===== src/rtl/seq_addsub_pkg.sv =====
// Shared types and elaboration-time helpers for the multi-cycle adder/subtractor.
package addsub_pkg;

  typedef enum logic {
    IDLE = 1'b0,
    RUN  = 1'b1
  } state_e;

  function automatic bit chunk_cfg_ok(input int unsigned width, input int unsigned chunk);
    return (chunk != 0) && (width >= chunk) && ((width % chunk) == 0);
  endfunction

endpackage


===== src/rtl/seq_addsub_chunk.sv =====
// Combinational CHUNK-bit full adder slice used once per cycle by seq_addsub.
module addsub_chunk #(
  parameter int unsigned CHUNK = 8
) (
  input  logic [CHUNK-1:0] x,
  input  logic [CHUNK-1:0] y,
  input  logic             ci,
  output logic [CHUNK-1:0] s,
  output logic             co
);

  assign {co, s} = {1'b0, x} + {1'b0, y} + {{CHUNK{1'b0}}, ci};

endmodule


===== src/rtl/seq_addsub.sv =====
// Multi-cycle WIDTH-bit adder/subtractor: one CHUNK-bit slice per clock behind a
// start/ready/done handshake, with registered sum and carry/overflow/zero flags.
module seq_addsub
  import addsub_pkg::*;
#(
  parameter int unsigned WIDTH = 32,
  parameter int unsigned CHUNK = 8
) (
  input  logic             clk,
  input  logic             rst,
  input  logic             start,
  input  logic             sub,
  input  logic [WIDTH-1:0] a,
  input  logic [WIDTH-1:0] b,
  output logic             ready,
  output logic             done,
  output logic [WIDTH-1:0] sum,
  output logic             carry,
  output logic             overflow,
  output logic             zero
);

  localparam int unsigned NCHUNK = WIDTH / CHUNK;
  localparam int unsigned IDXW   = (NCHUNK > 1) ? $clog2(NCHUNK) : 1;
  localparam logic [IDXW-1:0] LAST_IDX = IDXW'(NCHUNK - 1);

  if (!chunk_cfg_ok(WIDTH, CHUNK)) begin : g_bad_cfg
    $error("seq_addsub: WIDTH must be a non-zero multiple of CHUNK");
  end

  state_e           state_q;
  logic [IDXW-1:0]  idx_q;
  logic [WIDTH-1:0] a_q, b_q, work_q, work_d;
  logic             cin_q;
  logic [WIDTH-1:0] sum_q;
  logic             carry_q, ovf_q, zero_q, done_q;

  logic [31:0]      base;
  logic [CHUNK-1:0] x_w, y_w, s_w;
  logic             co_w;

  always_comb begin
    base   = 32'(idx_q) * CHUNK;
    x_w    = a_q[base +: CHUNK];
    y_w    = b_q[base +: CHUNK];
    work_d = work_q;
    work_d[base +: CHUNK] = s_w;
  end

  addsub_chunk #(.CHUNK(CHUNK)) u_chunk (
    .x  (x_w),
    .y  (y_w),
    .ci (cin_q),
    .s  (s_w),
    .co (co_w)
  );

  always_ff @(posedge clk or posedge rst) begin
    if (rst) begin
      state_q <= IDLE;
      idx_q   <= '0;
      a_q     <= '0;
      b_q     <= '0;
      work_q  <= '0;
      cin_q   <= 1'b0;
      sum_q   <= '0;
      carry_q <= 1'b0;
      ovf_q   <= 1'b0;
      zero_q  <= 1'b0;
      done_q  <= 1'b0;
    end else begin
      done_q <= 1'b0;
      case (state_q)
        IDLE: begin
          if (start) begin
            // Subtract is a + ~b + 1: invert B once here, seed the chain with 1.
            a_q     <= a;
            b_q     <= sub ? ~b : b;
            cin_q   <= sub;
            idx_q   <= '0;
            state_q <= RUN;
          end
        end
        RUN: begin
          work_q <= work_d;
          cin_q  <= co_w;
          idx_q  <= idx_q + IDXW'(1);
          if (idx_q == LAST_IDX) begin
            sum_q   <= work_d;
            carry_q <= co_w;
            ovf_q   <= (a_q[WIDTH-1] == b_q[WIDTH-1]) && (work_d[WIDTH-1] != a_q[WIDTH-1]);
            zero_q  <= (work_d == '0);
            done_q  <= 1'b1;
            idx_q   <= '0;
            state_q <= IDLE;
          end
        end
        default: state_q <= IDLE;
      endcase
    end
  end

  assign ready    = (state_q == IDLE);
  assign done     = done_q;
  assign sum      = sum_q;
  assign carry    = carry_q;
  assign overflow = ovf_q;
  assign zero     = zero_q;

endmodule


===== config.mk =====
export PLATFORM = asap7
export DESIGN_NAME = seq_addsub
export DESIGN_NICKNAME = d
export VERILOG_FILES = /design/src/rtl/seq_addsub_pkg.sv /design/src/rtl/seq_addsub_chunk.sv /design/src/rtl/seq_addsub.sv
export SDC_FILE = /design/constraint.sdc
export NUM_CORES = 1
export LEC_CHECK = 0
export BUFFER_PORTS_ARGS = -buffer_cell BUFx2_ASAP7_75t_R
export CAP_MARGIN = 20
export CELL_PAD_IN_SITES_DETAIL_PLACEMENT = 1
export CELL_PAD_IN_SITES_GLOBAL_PLACEMENT = 2
export CORE_MARGIN = 2.5
export CORE_UTILIZATION = 44
export CORNER = BC
export DETAILED_ROUTE_END_ITERATION = 10
export PLACE_DENSITY_LB_ADDON = 0.2
export SLEW_MARGIN = 5
export SYNTH_ARGS = -nofsm -noshare
export SYNTH_HDL_FRONTEND = slang
export SYNTH_SLANG_ARGS = --single-unit
export TNS_END_PERCENT = 30

===== constraint.sdc =====
# times in ps, capacitances in fF
create_clock -name clk -period 830 [get_ports clk]
set_input_delay 0 -clock clk [delete_from_list [all_inputs] [get_ports clk]]
set_output_delay 0 -clock clk [all_outputs]
set_load 5 [all_outputs]

==> reports/qor_table.md, run 1 <==
| Stage | Metric | Reported |
| --- | --- | --- |
| global routing | Largest net degree at the start of global routing | 73 |
| die | Overall die width | 21.6 um |
| yosys | Syn Inst Count | 814 |
| timing | Period minus WS final | 575 ps |
| final layout | Commonest non-fill, non-tap cell in the layout | BUFx2_ASAP7_75t_R |
| worst setup path | Type of element capturing the critical path | flop |
| placement | Routability congestion estimate from global placement | 0.582 |
| job | Max-cap violation count | 0 |
| routing | DRC violation count after routing | 0 |
| die | Number of top-level pins | 105 |
| placement | Number of placed instances, taps included | 1124 |
| min path | Hold path cells | 6 |
| timing | Final setup violation count | 0 |
| clocking | Number of buffers inserted during clock tree synthesis | 17 |
| worst setup path | Crit start category | flop |
| die | Die Height | 21.6 um |
| routing | Vias per cell | 6.75 |
| final layout | Post-layout instance area | 162 um2 |
| worst setup path | Data required time of the critical path | 880 ps |
| placement | Instance area at placement | 135 um2 |
| final layout | Number of non-filler instances in the completed layout | 1430 |
| timing | Count of pins over their slew limit | 0 |
| die | Std-Cell Core Area | 269 um2 |
| yosys | Count of cell types in the netlist | 46 |
| yosys | Top-area cell type share of the netlist area | 0.413 |
| timing | Share of the clock period used by the worst path | 0.692 |
| timing | Max-slew headroom | 0.360 |
| die | Core Rows | 60 |
| global routing | Overall fraction of global-route tracks in use | 0.0820 |
| final layout | Antenna diode count | 0 |
| worst setup path | Worst setup path category | reg2reg |
| routing | Count of TritonRoute iterations in the first routing pass | 4 |
| min path | Tightest Hold Check Type | in2reg |
| routing | Overall routed net length | 3440 um |
| timing | Hold Fails Final Rpt | 0 |
| yosys | Combined area of all synthesized cells | 122 um2 |
| clocking | Clock tree from TritonCTS | built |
| global routing | Wire length of the first global-routing pass | 4900 um |
| worst setup path | Reg2reg path depth | 16 |
| routing | Wire length per cell after detailed routing | 2.41 um |
| power and ir drop | Static leakage | 0.0848 uW |
| worst setup path | Reg-to-Reg Start | idx_q[1]$_DFFE_PP0P_ |
| final layout | Commonest cells after routing, fill and taps aside | 378 x BUFx2_ASAP7_75t_R, 133 x DFFASRHQNx1_ASAP7_75t_R, 133 x TIEHIx1_ASAP7_75t_R |
| clocking | CTS H-tree depth | 4 |
| yosys | Library cell with the largest summed area after synthesis | DFFASRHQNx1_ASAP7_75t_R |
| timing | Sum of negative setup slack | 0 ps |
| yosys | Portion of the post-synthesis area used by sequential elements | 0.413 |
| clocking | CTS Root Cell | BUFx4_ASAP7_75t_R |
| routing | Iteration-0 DRC count of the detailed router | 215 |
| yosys | Number of register bits inferred by synthesis | 133 |
| die | Die ar. | 469 um2 |
| worst setup path | WP data arrival | 624 ps |
| yosys | Share of synthesized flip-flops with an asynchronous set or reset | 1.00 |
| clocking | Post-CTS sizing | 0 |
| yosys | Synthesis Warnings | 1 |
| worst setup path | Capture point of the worst reg-to-reg path | zero$_DFFE_PP0P_ |
| min path | Min-Delay Endpoint | a_q[22]$_DFFE_PP0P_ |
| global routing | Global-route congestion overflow total | 0 |
| routing | Detail Route Antenna Nets | 0 |
| timing | Clock tree skew after final layout | 6.44 ps |
| timing | Highest achievable clock rate | 1740 MHz |
| power and ir drop | Maximum vdd ir drop | 0.00453 V |
| worst setup path | Worst-path fanout max | 50 |
| final layout | Number of nets at the end of the flow | 1367 |
| routing | Routed via count | 9656 |
| clocking | Worst skew pair latency | 66 ps |
| placement | Detailed placer's ending HPWL | 2100 um |
| final layout | Fraction of final layout cells sized beyond drive strength 1 | 0.517 |
| clocking | Clk pin slew, worst setup/hold paths | 13 ps |
| power and ir drop | Power density over cell area | 13500 nW/um2 |
| die | Starting Density | 0.454 |
| clocking | Number of sinks driven by the clock tree | 133 |
| timing | RSZ-0062 raised after global routing | false |
| yosys | Mean instance size in the synthesized netlist | 0.150 um2 |
| placement | Total of buffers placed on input and output ports | 104 |
| status | Status | finished clean |
| min path | Hold Crit Start | a[22] |
| worst setup path | Worst setup slack for register-to-register paths | 255 ps |
| final layout | Filler cells | 2027 |
| timing | Worst Max-Slew Pin Slew | 205 ps |
| final layout | Area growth syn-to-layout | 32.5% |
| global routing | Number of global-route vias before repair | 8982 |
| yosys | Main flop type after synthesis | DFFASRHQNx1_ASAP7_75t_R |
| yosys | Cell types with the largest area share after synthesis | DFFASRHQNx1_ASAP7_75t_R 41%, NAND2x1_ASAP7_75t_R 9.2%, OA21x2_ASAP7_75t_R 8.9% |
| clocking | Buffers from clock root to sink, at most | 2 |
==> metrics by stage <==
stage / total power (uW) / worst slack, ps / utilization / hold slack (ps)
final: 2190 / 255 / 0.602 / 1.40
after CTS: 2160 / 274 / 0.590 / -16.7
after global placement: 1820 / 283 / 0.501 / 16.4
after global routing: 2260 / 234 / 0.602 / 0.392
after detailed placement: 1830 / 275 / 0.504 / 16.5
after floorplan: 1690 / 348 / - / 4.46
==> state kept, by name, indices dropped and copies added (netlist names) <==
name,count
sum,32
done,1
zero,1
cin_q,1
work_q,29
a_q,32
b_q,32
state_q,1
idx_q,2
carry,1
overflow,1
==> report_power, final <==
| group | internal, uW | switching [uW] |
|---|---|---|
| combinational | 637 | 734 |
| sequential | 429 | 118 |
| clock | 147 | 120 |
==> layout make-up <==
| class | instances | area (um2) | area share |
|---|---|---|---|
| Clock buffer | 20 | 4.01 | 0.0248 |
| Clock inverter | 12 | 2.33 | 0.0144 |
| Inverter | 63 | 2.87 | 0.0178 |
| Multi-Input combinational cell | 562 | 63.7 | 0.394 |
| Sequential cell | 133 | 50.4 | 0.312 |
| Tap cell | 120 | 3.50 | 0.0217 |
| Tie cell | 133 | 5.82 | 0.0360 |
| Timing Repair Buffer | 387 | 28.9 | 0.179 |
==> worst max-delay path by stage <==
stage,startpoint,end,depth (start not counted),slack [ps]
global route,idx_q[1]$_DFFE_PP0P_,zero$_DFFE_PP0P_,16,234
detailed placement,idx_q[1]$_DFFE_PP0P_,zero$_DFFE_PP0P_,16,275
CTS,idx_q[1]$_DFFE_PP0P_,zero$_DFFE_PP0P_,16,274
floorplan,idx_q[0]$_DFFE_PP0P_,zero$_DFFE_PP0P_,20,348
finish,idx_q[1]$_DFFE_PP0P_,zero$_DFFE_PP0P_,16,255
global placement,idx_q[1]$_DFFE_PP0P_,zero$_DFFE_PP0P_,16,283
==> critical path: stages, from the launching register on <==
cell                     delay (ps)
DFFASRHQNx1_ASAP7_75t_R          39
BUFx3_ASAP7_75t_R                46
INVx3_ASAP7_75t_R                60
OA211x2_ASAP7_75t_R              54
AO21x1_ASAP7_75t_R               21
FAx1_ASAP7_75t_R                 19
INVx1_ASAP7_75t_R                17
FAx1_ASAP7_75t_R                 60
OR2x2_ASAP7_75t_R                29
AO211x2_ASAP7_75t_R              18
OA21x2_ASAP7_75t_R               17
AND4x1_ASAP7_75t_R               29
OA31x2_ASAP7_75t_R               21
OA211x2_ASAP7_75t_R              19
AND5x1_ASAP7_75t_R               30
AND5x1_ASAP7_75t_R               30
AO32x2_ASAP7_75t_R               21
==> per-layer routing <==
layer / wire length (um) / global-route usage / up-vias
M4: 275 / 0.0249 / 100
M5: 124 / 0.0219 / 2
M1: - / - / 3618
M3: 1850 / 0.179 / 523
M7: 0 / 0 / -
M6: 0 / 0 / 0
M2: 1190 / 0.171 / 5413
==> synth_stat cells, types with 2 or more instances <==
master	number
AOI211x1_ASAP7_75t_R	11
AOI22x1_ASAP7_75t_R	4
MAJx2_ASAP7_75t_R	3
INVx1_ASAP7_75t_R	61
AOI21x1_ASAP7_75t_R	26
AO211x2_ASAP7_75t_R	22
OR3x1_ASAP7_75t_R	14
AO22x1_ASAP7_75t_R	5
AND4x1_ASAP7_75t_R	12
NAND2x1_ASAP7_75t_R	128
OAI22x1_ASAP7_75t_R	4
BUFx3_ASAP7_75t_R	6
OA211x2_ASAP7_75t_R	19
NOR3x1_ASAP7_75t_R	9
BUFx6f_ASAP7_75t_R	6
XNOR2x2_ASAP7_75t_R	3
OR2x2_ASAP7_75t_R	10
AND5x1_ASAP7_75t_R	4
AND2x2_ASAP7_75t_R	39
BUFx2_ASAP7_75t_R	40
OAI21x1_ASAP7_75t_R	18
XOR2x2_ASAP7_75t_R	35
BUFx12f_ASAP7_75t_R	2
AO21x1_ASAP7_75t_R	28
OR4x1_ASAP7_75t_R	5
AO221x1_ASAP7_75t_R	9
NOR2x1_ASAP7_75t_R	11
OA21x2_ASAP7_75t_R	106
AO32x1_ASAP7_75t_R	5
FAx1_ASAP7_75t_R	2
AND3x1_ASAP7_75t_R	12
DFFASRHQNx1_ASAP7_75t_R	133
OA31x2_ASAP7_75t_R	4
AO31x2_ASAP7_75t_R	2
AND2x4_ASAP7_75t_R	5
==> timing repair <==
item,4_1_cts,5_1_grt
setup buffers,0,0
hold buffers,233,41
setup endpoints to repair,0,0
hold endpoints to repair,136,21
==> logic make-up (layout without fill, tap and decap cells) <==
group | count (synthesis) | count (layout) | synth area share
other | 1 | 133 | 0.000359
AO/OA/AOI/OAI | 266 | 266 | 0.272
adder cells (fa/ha/maj) | 5 | 5 | 0.00658
AND/OR/NAND/NOR | 253 | 253 | 0.194
flip-flops | 133 | 133 | 0.413
buffers and inverters | 118 | 482 | 0.0640
XOR/XNOR | 38 | 38 | 0.0500
(Power assumes the default switching activity.)
==> run 2, diff against run 1 <==
- CORE_UTILIZATION: 44 -> 41
- clock period: 830 -> 560 ps (I/O delays scaled with it)
==> run 2 against run 1 <==
Setup slack worse by 190 ps. Utilization down 4.8 points. Sequential power up 47%. Worst hold slack better by 1.0 ps. Critical endpoint unchanged. Power up 49%. Via count down 2.9%. Final cell count up 1.1%. Clock power up 59%. Register-to-register slack worse by 190 ps. Largest power group unchanged.
==> reports/qor_table.md, run 2 (synthesis results as in run 1) <==
| Stage | Metric | Reported | Delta |
| --- | --- | --- | --- |
| clocking | Buffers from clock root to sink, at most | 2 | unchanged |
| die | Core Rows | 63 | was 60 |
| routing | Iteration-0 DRC count of the detailed router | 202 | was 215 |
| job | Max-cap violation count | 0 | unchanged |
| final layout | Number of non-filler instances in the completed layout | 1446 | was 1430 |
| routing | Detail Route Antenna Nets | 0 | unchanged |
| global routing | Overall fraction of global-route tracks in use | 0.0776 | was 0.0820 |
| timing | Final setup violation count | 0 | unchanged |
| power and ir drop | Maximum vdd ir drop | 0.00529 V | was 0.00453 V |
| status | Status | finished clean | unchanged |
| final layout | Commonest non-fill, non-tap cell in the layout | BUFx2_ASAP7_75t_R | unchanged |
| timing | Setup WS post-layout | 64.4 ps | was 255 ps |
| clocking | Number of sinks driven by the clock tree | 133 | unchanged |
| timing | Highest achievable clock rate | 2020 MHz | was 1740 MHz |
| routing | DRC violation count after routing | 0 | unchanged |
| routing | Wire length per cell after detailed routing | 2.28 um | was 2.41 um |
| worst setup path | Reg-to-Reg Start | idx_q[0]$_DFFE_PP0P_ | was idx_q[1]$_DFFE_PP0P_ |
| worst setup path | Cell class contributing the biggest share of worst-path delay | simple AND/OR/NAND/NOR gates | was compound AO/OA/AOI/OAI gates |
| worst setup path | Number of buffer and inverter instances along the worst setup path | 3 | unchanged |
| min path | Tightest Hold Check Type | in2reg | unchanged |
| clocking | CTS Root Cell | BUFx4_ASAP7_75t_R | unchanged |
| worst setup path | Crit start category | flop | unchanged |
| final layout | Commonest cells after routing, fill and taps aside | 385 x BUFx2_ASAP7_75t_R, 133 x DFFASRHQNx1_ASAP7_75t_R, 133 x TIEHIx1_ASAP7_75t_R | was 378 x BUFx2_ASAP7_75t_R, 133 x DFFASRHQNx1_ASAP7_75t_R, 133 x TIEHIx1_ASAP7_75t_R |
| routing | Overall routed net length | 3290 um | was 3440 um |
| timing | Clock tree skew after final layout | 4.49 ps | was 6.44 ps |
| routing | Count of TritonRoute iterations in the first routing pass | 4 | unchanged |
| placement | Total of buffers placed on input and output ports | 104 | unchanged |
| worst setup path | Worst-path fanout max | 27 | was 50 |
| routing | Routed via count | 9374 | was 9656 |
| clocking | Clock tree from TritonCTS | built | unchanged |
| die | Std-Cell Core Area | 292 um2 | was 269 um2 |
| global routing | Number of global-route vias before repair | 8887 | was 8982 |
| timing | Period minus WS final | 496 ps | was 575 ps |
| final layout | Number of nets at the end of the flow | 1377 | was 1367 |
| placement | Routability congestion estimate from global placement | 0.560 | was 0.582 |
| clocking | Number of buffers inserted during clock tree synthesis | 17 | unchanged |
| worst setup path | Worst-path cell with the longest stage delay | FAx1_ASAP7_75t_R | was INVx3_ASAP7_75t_R |
| timing | Share of the clock period used by the worst path | 0.885 | was 0.692 |
| die | Overall die width | 22.2 um | was 21.6 um |
| global routing | Wire length of the first global-routing pass | 4960 um | was 4900 um |
| timing | RSZ-0062 raised after global routing | false | unchanged |
| timing | Sum of negative setup slack | 0 ps | unchanged |
| final layout | Fraction of final layout cells sized beyond drive strength 1 | 0.520 | was 0.517 |
| min path | Hold Crit Start | b[17] | was a[22] |
| power and ir drop | Static leakage | 0.0855 uW | was 0.0848 uW |
| worst setup path | Data required time of the critical path | 609 ps | was 880 ps |
| die | Die Height | 22.2 um | was 21.6 um |
| worst setup path | Worst setup path category | reg2reg | unchanged |
| final layout | Antenna diode count | 0 | unchanged |
| worst setup path | Crit path launch | idx_q[0]$_DFFE_PP0P_ | was idx_q[1]$_DFFE_PP0P_ |
| timing | Worst Max-Slew Pin Slew | 230 ps | was 205 ps |
| final layout | Area growth syn-to-layout | 32.6% | was 32.5% |
| worst setup path | Delay of the slowest cell on the worst path | 96 ps | was 60 ps |
| final layout | Share of the core filled with cells | 0.554 | was 0.602 |
| timing | Max-slew headroom | 0.281 | was 0.360 |
| final layout | Filler cells | 2119 | was 2027 |
| die | Starting Density | 0.417 | was 0.454 |
| global routing | Largest net degree at the start of global routing | 61 | was 73 |
| timing | Hold Fails Final Rpt | 0 | unchanged |
| placement | Detailed placer's ending HPWL | 2140 um | was 2100 um |
| power and ir drop | Power density over cell area | 20100 nW/um2 | was 13500 nW/um2 |
| global routing | Global-route congestion overflow total | 0 | unchanged |
| worst setup path | WP data arrival | 544 ps | was 624 ps |
| clocking | Worst skew pair latency | 65 ps | was 66 ps |
| placement | Pre-CTS setup slack | 73.0 ps | was 275 ps |
| routing | Vias per cell | 6.48 | was 6.75 |
| worst setup path | Most numerous cell on the critical path | AND5x1_ASAP7_75t_R |  |
| worst setup path | Type of element capturing the critical path | flop | unchanged |
| clocking | CTS H-tree depth | 4 | unchanged |
| worst setup path | Sequence of cells on the critical path | INVx5 -> OAI21x1 -> AO21x1 -> FAx1 -> INVx1 -> FAx1 -> INVx1 -> NOR2x2 -> AND5x1 -> AND5x1 -> AND5x1 -> AND5x1 -> AO32x2 | was BUFx3 -> INVx3 -> OA211x2 -> AO21x1 -> FAx1 -> INVx1 -> FAx1 -> OR2x2 -> AO211x2 -> OA21x2 -> AND4x1 -> OA31x2 -> OA211x2 -> AND5x1 -> AND5x1 -> AO32x2 |
| power and ir drop | Final total power | 3250 uW | was 2190 uW |
| timing | Count of pins over their slew limit | 0 | unchanged |
| die | Number of top-level pins | 105 | unchanged |
| placement | Number of placed instances, taps included | 1133 | was 1124 |
| die | Die ar. | 495 um2 | was 469 um2 |
| clocking | Clk pin slew, worst setup/hold paths | 13 ps | about the same |
## run 2: cell type report
type | count | area [um2] | share of cell area
multi-input combinational | 562 | 63.7 | 0.394
clock inverter | 7 | 0.642 | 0.00397
sequential | 133 | 50.4 | 0.312
inverter | 63 | 2.87 | 0.0178
timing repair buffer | 397 | 29.5 | 0.182
tap | 126 | 3.67 | 0.0227
tie | 133 | 5.82 | 0.0360
clock buffer | 25 | 5.12 | 0.0316
## run 2: final timing paths
check                                      end  slack (ps)  cells past startpoint
setup reg to reg              zero$_DFFE_PP0P_          64                     13
max in group asynchronous   b_q[5]$_DFFE_PP0P_         443                      9
hold / removal             b_q[17]$_DFFE_PP0P_           2                      6
hold reg to reg            sum[28]$_DFFE_PP0P_          38                      1
setup / recovery              zero$_DFFE_PP0P_          64                     13
min in group asynchronous  a_q[18]$_DFFE_PP0P_          13                      8
## run 2: repair_timing
action / CTS / global route
endpoints found under the hold margin: 145 / 23
hold buffers: 235 / 46
setup buffers: 0 / 0
gates resized for setup: 0 / 0
endpoints found under the setup margin: 0 / 0
## run 2: worst register-to-register path, stage by stage, from the launching register on
cell	delay, ps
DFFASRHQNx1_ASAP7_75t_R	86
INVx5_ASAP7_75t_R	40
OAI21x1_ASAP7_75t_R	18
AO21x1_ASAP7_75t_R	21
FAx1_ASAP7_75t_R	17
INVx1_ASAP7_75t_R	17
FAx1_ASAP7_75t_R	96
INVx1_ASAP7_75t_R	29
NOR2x2_ASAP7_75t_R	13
AND5x1_ASAP7_75t_R	31
AND5x1_ASAP7_75t_R	30
AND5x1_ASAP7_75t_R	32
AND5x1_ASAP7_75t_R	30
AO32x2_ASAP7_75t_R	21
## run 2: routing by layer
layer / up-vias / wire length (um) / part of all wire / global-route usage
M1: 3638 / - / - / -
M2: 5308 / 1220 / 0.37 / 0.157
M3: 338 / 1770 / 0.54 / 0.173
M4: 90 / 203 / 0.062 / 0.0223
M5: 0 / 102 / 0.031 / 0.0220
M6: 0 / 0 / 0 / 0
M7: - / 0 / 0 / 0
## run 2: power breakdown
part | internal, uW | switching [uW] | total [uW]
combinational | 947 | 1080 | 2020
clock | 264 | 162 | 426
sequential | 636 | 170 | 806
## run 2: metrics by stage
stage	hold slack [ps]	area (um2)
after global routing	1.03	162
final	2.40	162
after CTS	-17.1	158
after floorplan	4.46	128
after global placement	16.5	135
after detailed placement	12.8	135
==> run 3, diff against run 2 <==
- CORE_UTILIZATION: 41 -> 44
- clock period: 560 -> 640 ps (I/O delays scaled with it)
==> run 3 against run 2 <==
Final cell count fell by 1.8%. First-iteration DRC count rose by 11%. Routed wire length rose by 4.6%. Worst hold slack got worse by 0.51 ps. Via count grew 3.2%. Register-to-register slack better by 82 ps.
==> reports/qor_table.md, run 3 (synthesis results as in run 1) <==
| Stage | Metric | Reported | Delta |
| --- | --- | --- | --- |
| placement | Detailed placer's ending HPWL | 2110 um | was 2140 um |
| worst setup path | Worst setup slack for register-to-register paths | 146 ps | was 64 ps |
| clocking | Clock tree from TritonCTS | built | unchanged |
| power and ir drop | Sequential group share of total power | 0.248 | about the same |
| die | Std-Cell Core Area | 269 um2 | was 292 um2 |
| placement | Total of buffers placed on input and output ports | 104 | unchanged |
| timing | Highest achievable clock rate | 2020 MHz | about the same |
| worst setup path | Crit start category | flop | unchanged |
| power and ir drop | Relative contribution of combinational cells to total power | 0.630 | was 0.621 |
| routing | Detail Route Antenna Nets | 0 | unchanged |
| final layout | Number of nets at the end of the flow | 1357 | was 1377 |
| die | Number of top-level pins | 105 | unchanged |
| power and ir drop | Relative contribution of the clock network to total power | 0.121 | was 0.131 |
| timing | Worst Max-Slew Pin Slew | 175 ps | was 230 ps |
| worst setup path | Delay of the slowest cell on the worst path | 100 ps | was 96 ps |
| global routing | Global-route congestion overflow total | 0 | unchanged |
| routing | DRC violation count after routing | 0 | unchanged |
| worst setup path | Worst-path cell with the longest stage delay | FAx1_ASAP7_75t_R | unchanged |
| worst setup path | Reg2reg path depth | 14 | was 13 |
| timing | Final setup violation count | 0 | unchanged |
| worst setup path | Reg-to-Reg Start | idx_q[0]$_DFFE_PP0P_ | unchanged |
| worst setup path | Sequence of cells on the critical path | BUFx3 -> INVx5 -> OAI21x1 -> AO21x1 -> FAx1 -> INVx1 -> FAx1 -> INVx1 -> NOR2x2 -> AND5x1 -> AND5x1 -> AND5x1 -> AND5x1 -> AO32x2 | was INVx5 -> OAI21x1 -> AO21x1 -> FAx1 -> INVx1 -> FAx1 -> INVx1 -> NOR2x2 -> AND5x1 -> AND5x1 -> AND5x1 -> AND5x1 -> AO32x2 |
| final layout | Number of non-filler instances in the completed layout | 1420 | was 1446 |
| timing | Period minus WS final | 494 ps | was 496 ps |
| final layout | Fraction of final layout cells sized beyond drive strength 1 | 0.513 | was 0.520 |
| timing | RSZ-0062 raised after global routing | false | unchanged |
| routing | Wire length per cell after detailed routing | 2.42 um | was 2.28 um |
| worst setup path | WP data arrival | 541 ps | was 544 ps |
| routing | Overall routed net length | 3440 um | was 3290 um |
| worst setup path | Most numerous cell on the critical path | AND5x1_ASAP7_75t_R | unchanged |
| timing | Count of pins over their slew limit | 0 | unchanged |
| min path | Hold Crit Start | a[1] | was b[17] |
| final layout | Filler cells | 2010 | was 2119 |
| routing | Vias per cell | 6.81 | was 6.48 |
| clocking | Worst skew pair latency | 64 ps | was 65 ps |
| global routing | Overall fraction of global-route tracks in use | 0.0836 | was 0.0776 |
| worst setup path | Cell class contributing the biggest share of worst-path delay | simple AND/OR/NAND/NOR gates | unchanged |
| die | Die ar. | 469 um2 | was 495 um2 |
| power and ir drop | Final total power | 2810 uW | was 3250 uW |
| clocking | Buffers from clock root to sink, at most | 2 | unchanged |
| global routing | Largest net degree at the start of global routing | 53 | was 61 |
| die | Overall die width | 21.6 um | was 22.2 um |
| worst setup path | Capture point of the worst reg-to-reg path | zero$_DFFE_PP0P_ | unchanged |
| routing | Count of TritonRoute iterations in the first routing pass | 4 | unchanged |
| timing | Share of the clock period used by the worst path | 0.772 | was 0.885 |
| power and ir drop | Power density over cell area | 17600 nW/um2 | was 20100 nW/um2 |
| clocking | Number of buffers inserted during clock tree synthesis | 17 | unchanged |
| clocking | CTS H-tree depth | 4 | unchanged |
| worst setup path | Type of element capturing the critical path | flop | unchanged |
| final layout | Commonest cells after routing, fill and taps aside | 366 x BUFx2_ASAP7_75t_R, 133 x DFFASRHQNx1_ASAP7_75t_R, 133 x TIEHIx1_ASAP7_75t_R | was 385 x BUFx2_ASAP7_75t_R, 133 x DFFASRHQNx1_ASAP7_75t_R, 133 x TIEHIx1_ASAP7_75t_R |
| die | Core Rows | 60 | was 63 |
| timing | Max-slew headroom | 0.454 | was 0.281 |
| worst setup path | Worst-path fanout max | 31 | was 27 |
| timing | Hold Fails Final Rpt | 0 | unchanged |
| min path | Min-Delay Endpoint | a_q[1]$_DFFE_PP0P_ | was b_q[17]$_DFFE_PP0P_ |
| clocking | CTS Root Cell | BUFx4_ASAP7_75t_R | unchanged |
| timing | Clock tree skew after final layout | 5.09 ps | was 4.49 ps |
| timing | Sum of negative setup slack | 0 ps | unchanged |
| placement | Number of placed instances, taps included | 1127 | was 1133 |
| worst setup path | Worst setup path category | reg2reg | unchanged |
| clocking | Number of post-CTS setup repair buffers | 0 | unchanged |
| placement | Routability congestion estimate from global placement | 0.572 | was 0.560 |
| power and ir drop | Switching share of power | 0.444 | was 0.432 |
| worst setup path | Data required time of the critical path | 687 ps | was 609 ps |
| global routing | Wire length of the first global-routing pass | 4950 um | was 4960 um |
| power and ir drop | Maximum vdd ir drop | 0.00589 V | was 0.00529 V |
| routing | Iteration-0 DRC count of the detailed router | 224 | was 202 |
| power and ir drop | Internal power component | 1560 uW | was 1850 uW |
| min path | Tightest Hold Check Type | in2reg | unchanged |
| routing | Routed via count | 9676 | was 9374 |
| die | Die Height | 21.6 um | was 22.2 um |
| power and ir drop | Static leakage | 0.0838 uW | was 0.0855 uW |
| power and ir drop | Switching power summed over all nets | 1250 uW | was 1410 uW |
| job | Max-cap violation count | 0 | unchanged |
| die | Starting Density | 0.454 | was 0.417 |
| status | Status | finished clean | unchanged |
| worst setup path | Number of buffer and inverter instances along the worst setup path | 4 | was 3 |
| clocking | Clk pin slew, worst setup/hold paths | 12 ps | was 13 ps |
| final layout | Commonest non-fill, non-tap cell in the layout | BUFx2_ASAP7_75t_R | unchanged |
| global routing | Number of global-route vias before repair | 8971 | was 8887 |
| clocking | Number of sinks driven by the clock tree | 133 | unchanged |
| final layout | Antenna diode count | 0 | unchanged |
| min path | Hold path cells | 6 | unchanged |
| final layout | Area growth syn-to-layout | 31.1% | was 32.6% |
run 3: cell count changes in the layout (fill, tap and decap cells not counted), sizes merged:
cell,before,now
BUF,422,398
INV,70,72
CKINVDC,0,2
run 3: worst max-delay path by stage:
stage | start | to | depth (start not counted)
after floorplan | idx_q[0]$_DFFE_PP0P_ | zero$_DFFE_PP0P_ | 20
after CTS | idx_q[0]$_DFFE_PP0P_ | zero$_DFFE_PP0P_ | 14
after detailed placement | idx_q[1]$_DFFE_PP0P_ | zero$_DFFE_PP0P_ | 15
after global routing | idx_q[0]$_DFFE_PP0P_ | zero$_DFFE_PP0P_ | 14
after global placement | idx_q[0]$_DFFE_PP0P_ | zero$_DFFE_PP0P_ | 14
final | idx_q[0]$_DFFE_PP0P_ | zero$_DFFE_PP0P_ | 14
run 3: through the flow:
step / area, um2 / util / setup WS (ps) / hold WS, ps
final: 160 / 0.595 / 146 / 1.89
after floorplan: 128 / - / 158 / 4.46
after global placement: 135 / 0.502 / 165 / 16.5
after detailed placement: 135 / 0.504 / 162 / 16.6
after global routing: 160 / 0.595 / 136 / -0.667
after CTS: 158 / 0.588 / 158 / -15.1
run 3: routing by layer:
layer	GRT usage	routed length, um
M6	0	0
M2	0.171	1210
M5	0.0232	121
M3	0.186	1860
M7	0	0
M4	0.0242	248
run 3: cell type report:
| class | count | area [um2] | share of cell area |
|---|---|---|---|
| repair buffers | 377 | 27.9 | 0.175 |
| multi-input cells | 562 | 63.7 | 0.399 |
| tie cells | 133 | 5.82 | 0.0364 |
| inverters | 63 | 2.87 | 0.0180 |
| flip-flops and latches | 133 | 50.4 | 0.315 |
| clock inverters | 11 | 1.46 | 0.00912 |
| well taps | 120 | 3.50 | 0.0219 |
| clock buffers | 21 | 4.14 | 0.0259 |
run 3: timing repair:
action / 4_1_cts / 5_1_grt
hold buffers: 234 / 27
endpoints found under the hold margin: 127 / 16
gates resized for setup: 0 / 0
run 3: worst reg2reg max path, stage by stage (launching register included):
cell                     delay, ps
DFFASRHQNx1_ASAP7_75t_R         43
BUFx3_ASAP7_75t_R               35
INVx5_ASAP7_75t_R               44
OAI21x1_ASAP7_75t_R             19
AO21x1_ASAP7_75t_R              20
FAx1_ASAP7_75t_R                16
INVx1_ASAP7_75t_R               17
FAx1_ASAP7_75t_R               101
INVx1_ASAP7_75t_R               29
NOR2x2_ASAP7_75t_R              13
AND5x1_ASAP7_75t_R              32
AND5x1_ASAP7_75t_R              30
AND5x1_ASAP7_75t_R              31
AND5x1_ASAP7_75t_R              30
AO32x2_ASAP7_75t_R              21
run 3: power groups by stage:
stage	logic, uW	registers (uW)	clock network, uW
2_1_floorplan	1510	685	0
3_3_place_gp	1660	703	0
3_5_place_dp	1670	703	0
4_1_cts	1740	696	341
5_1_grt	1840	706	352
6_report	1770	698	341
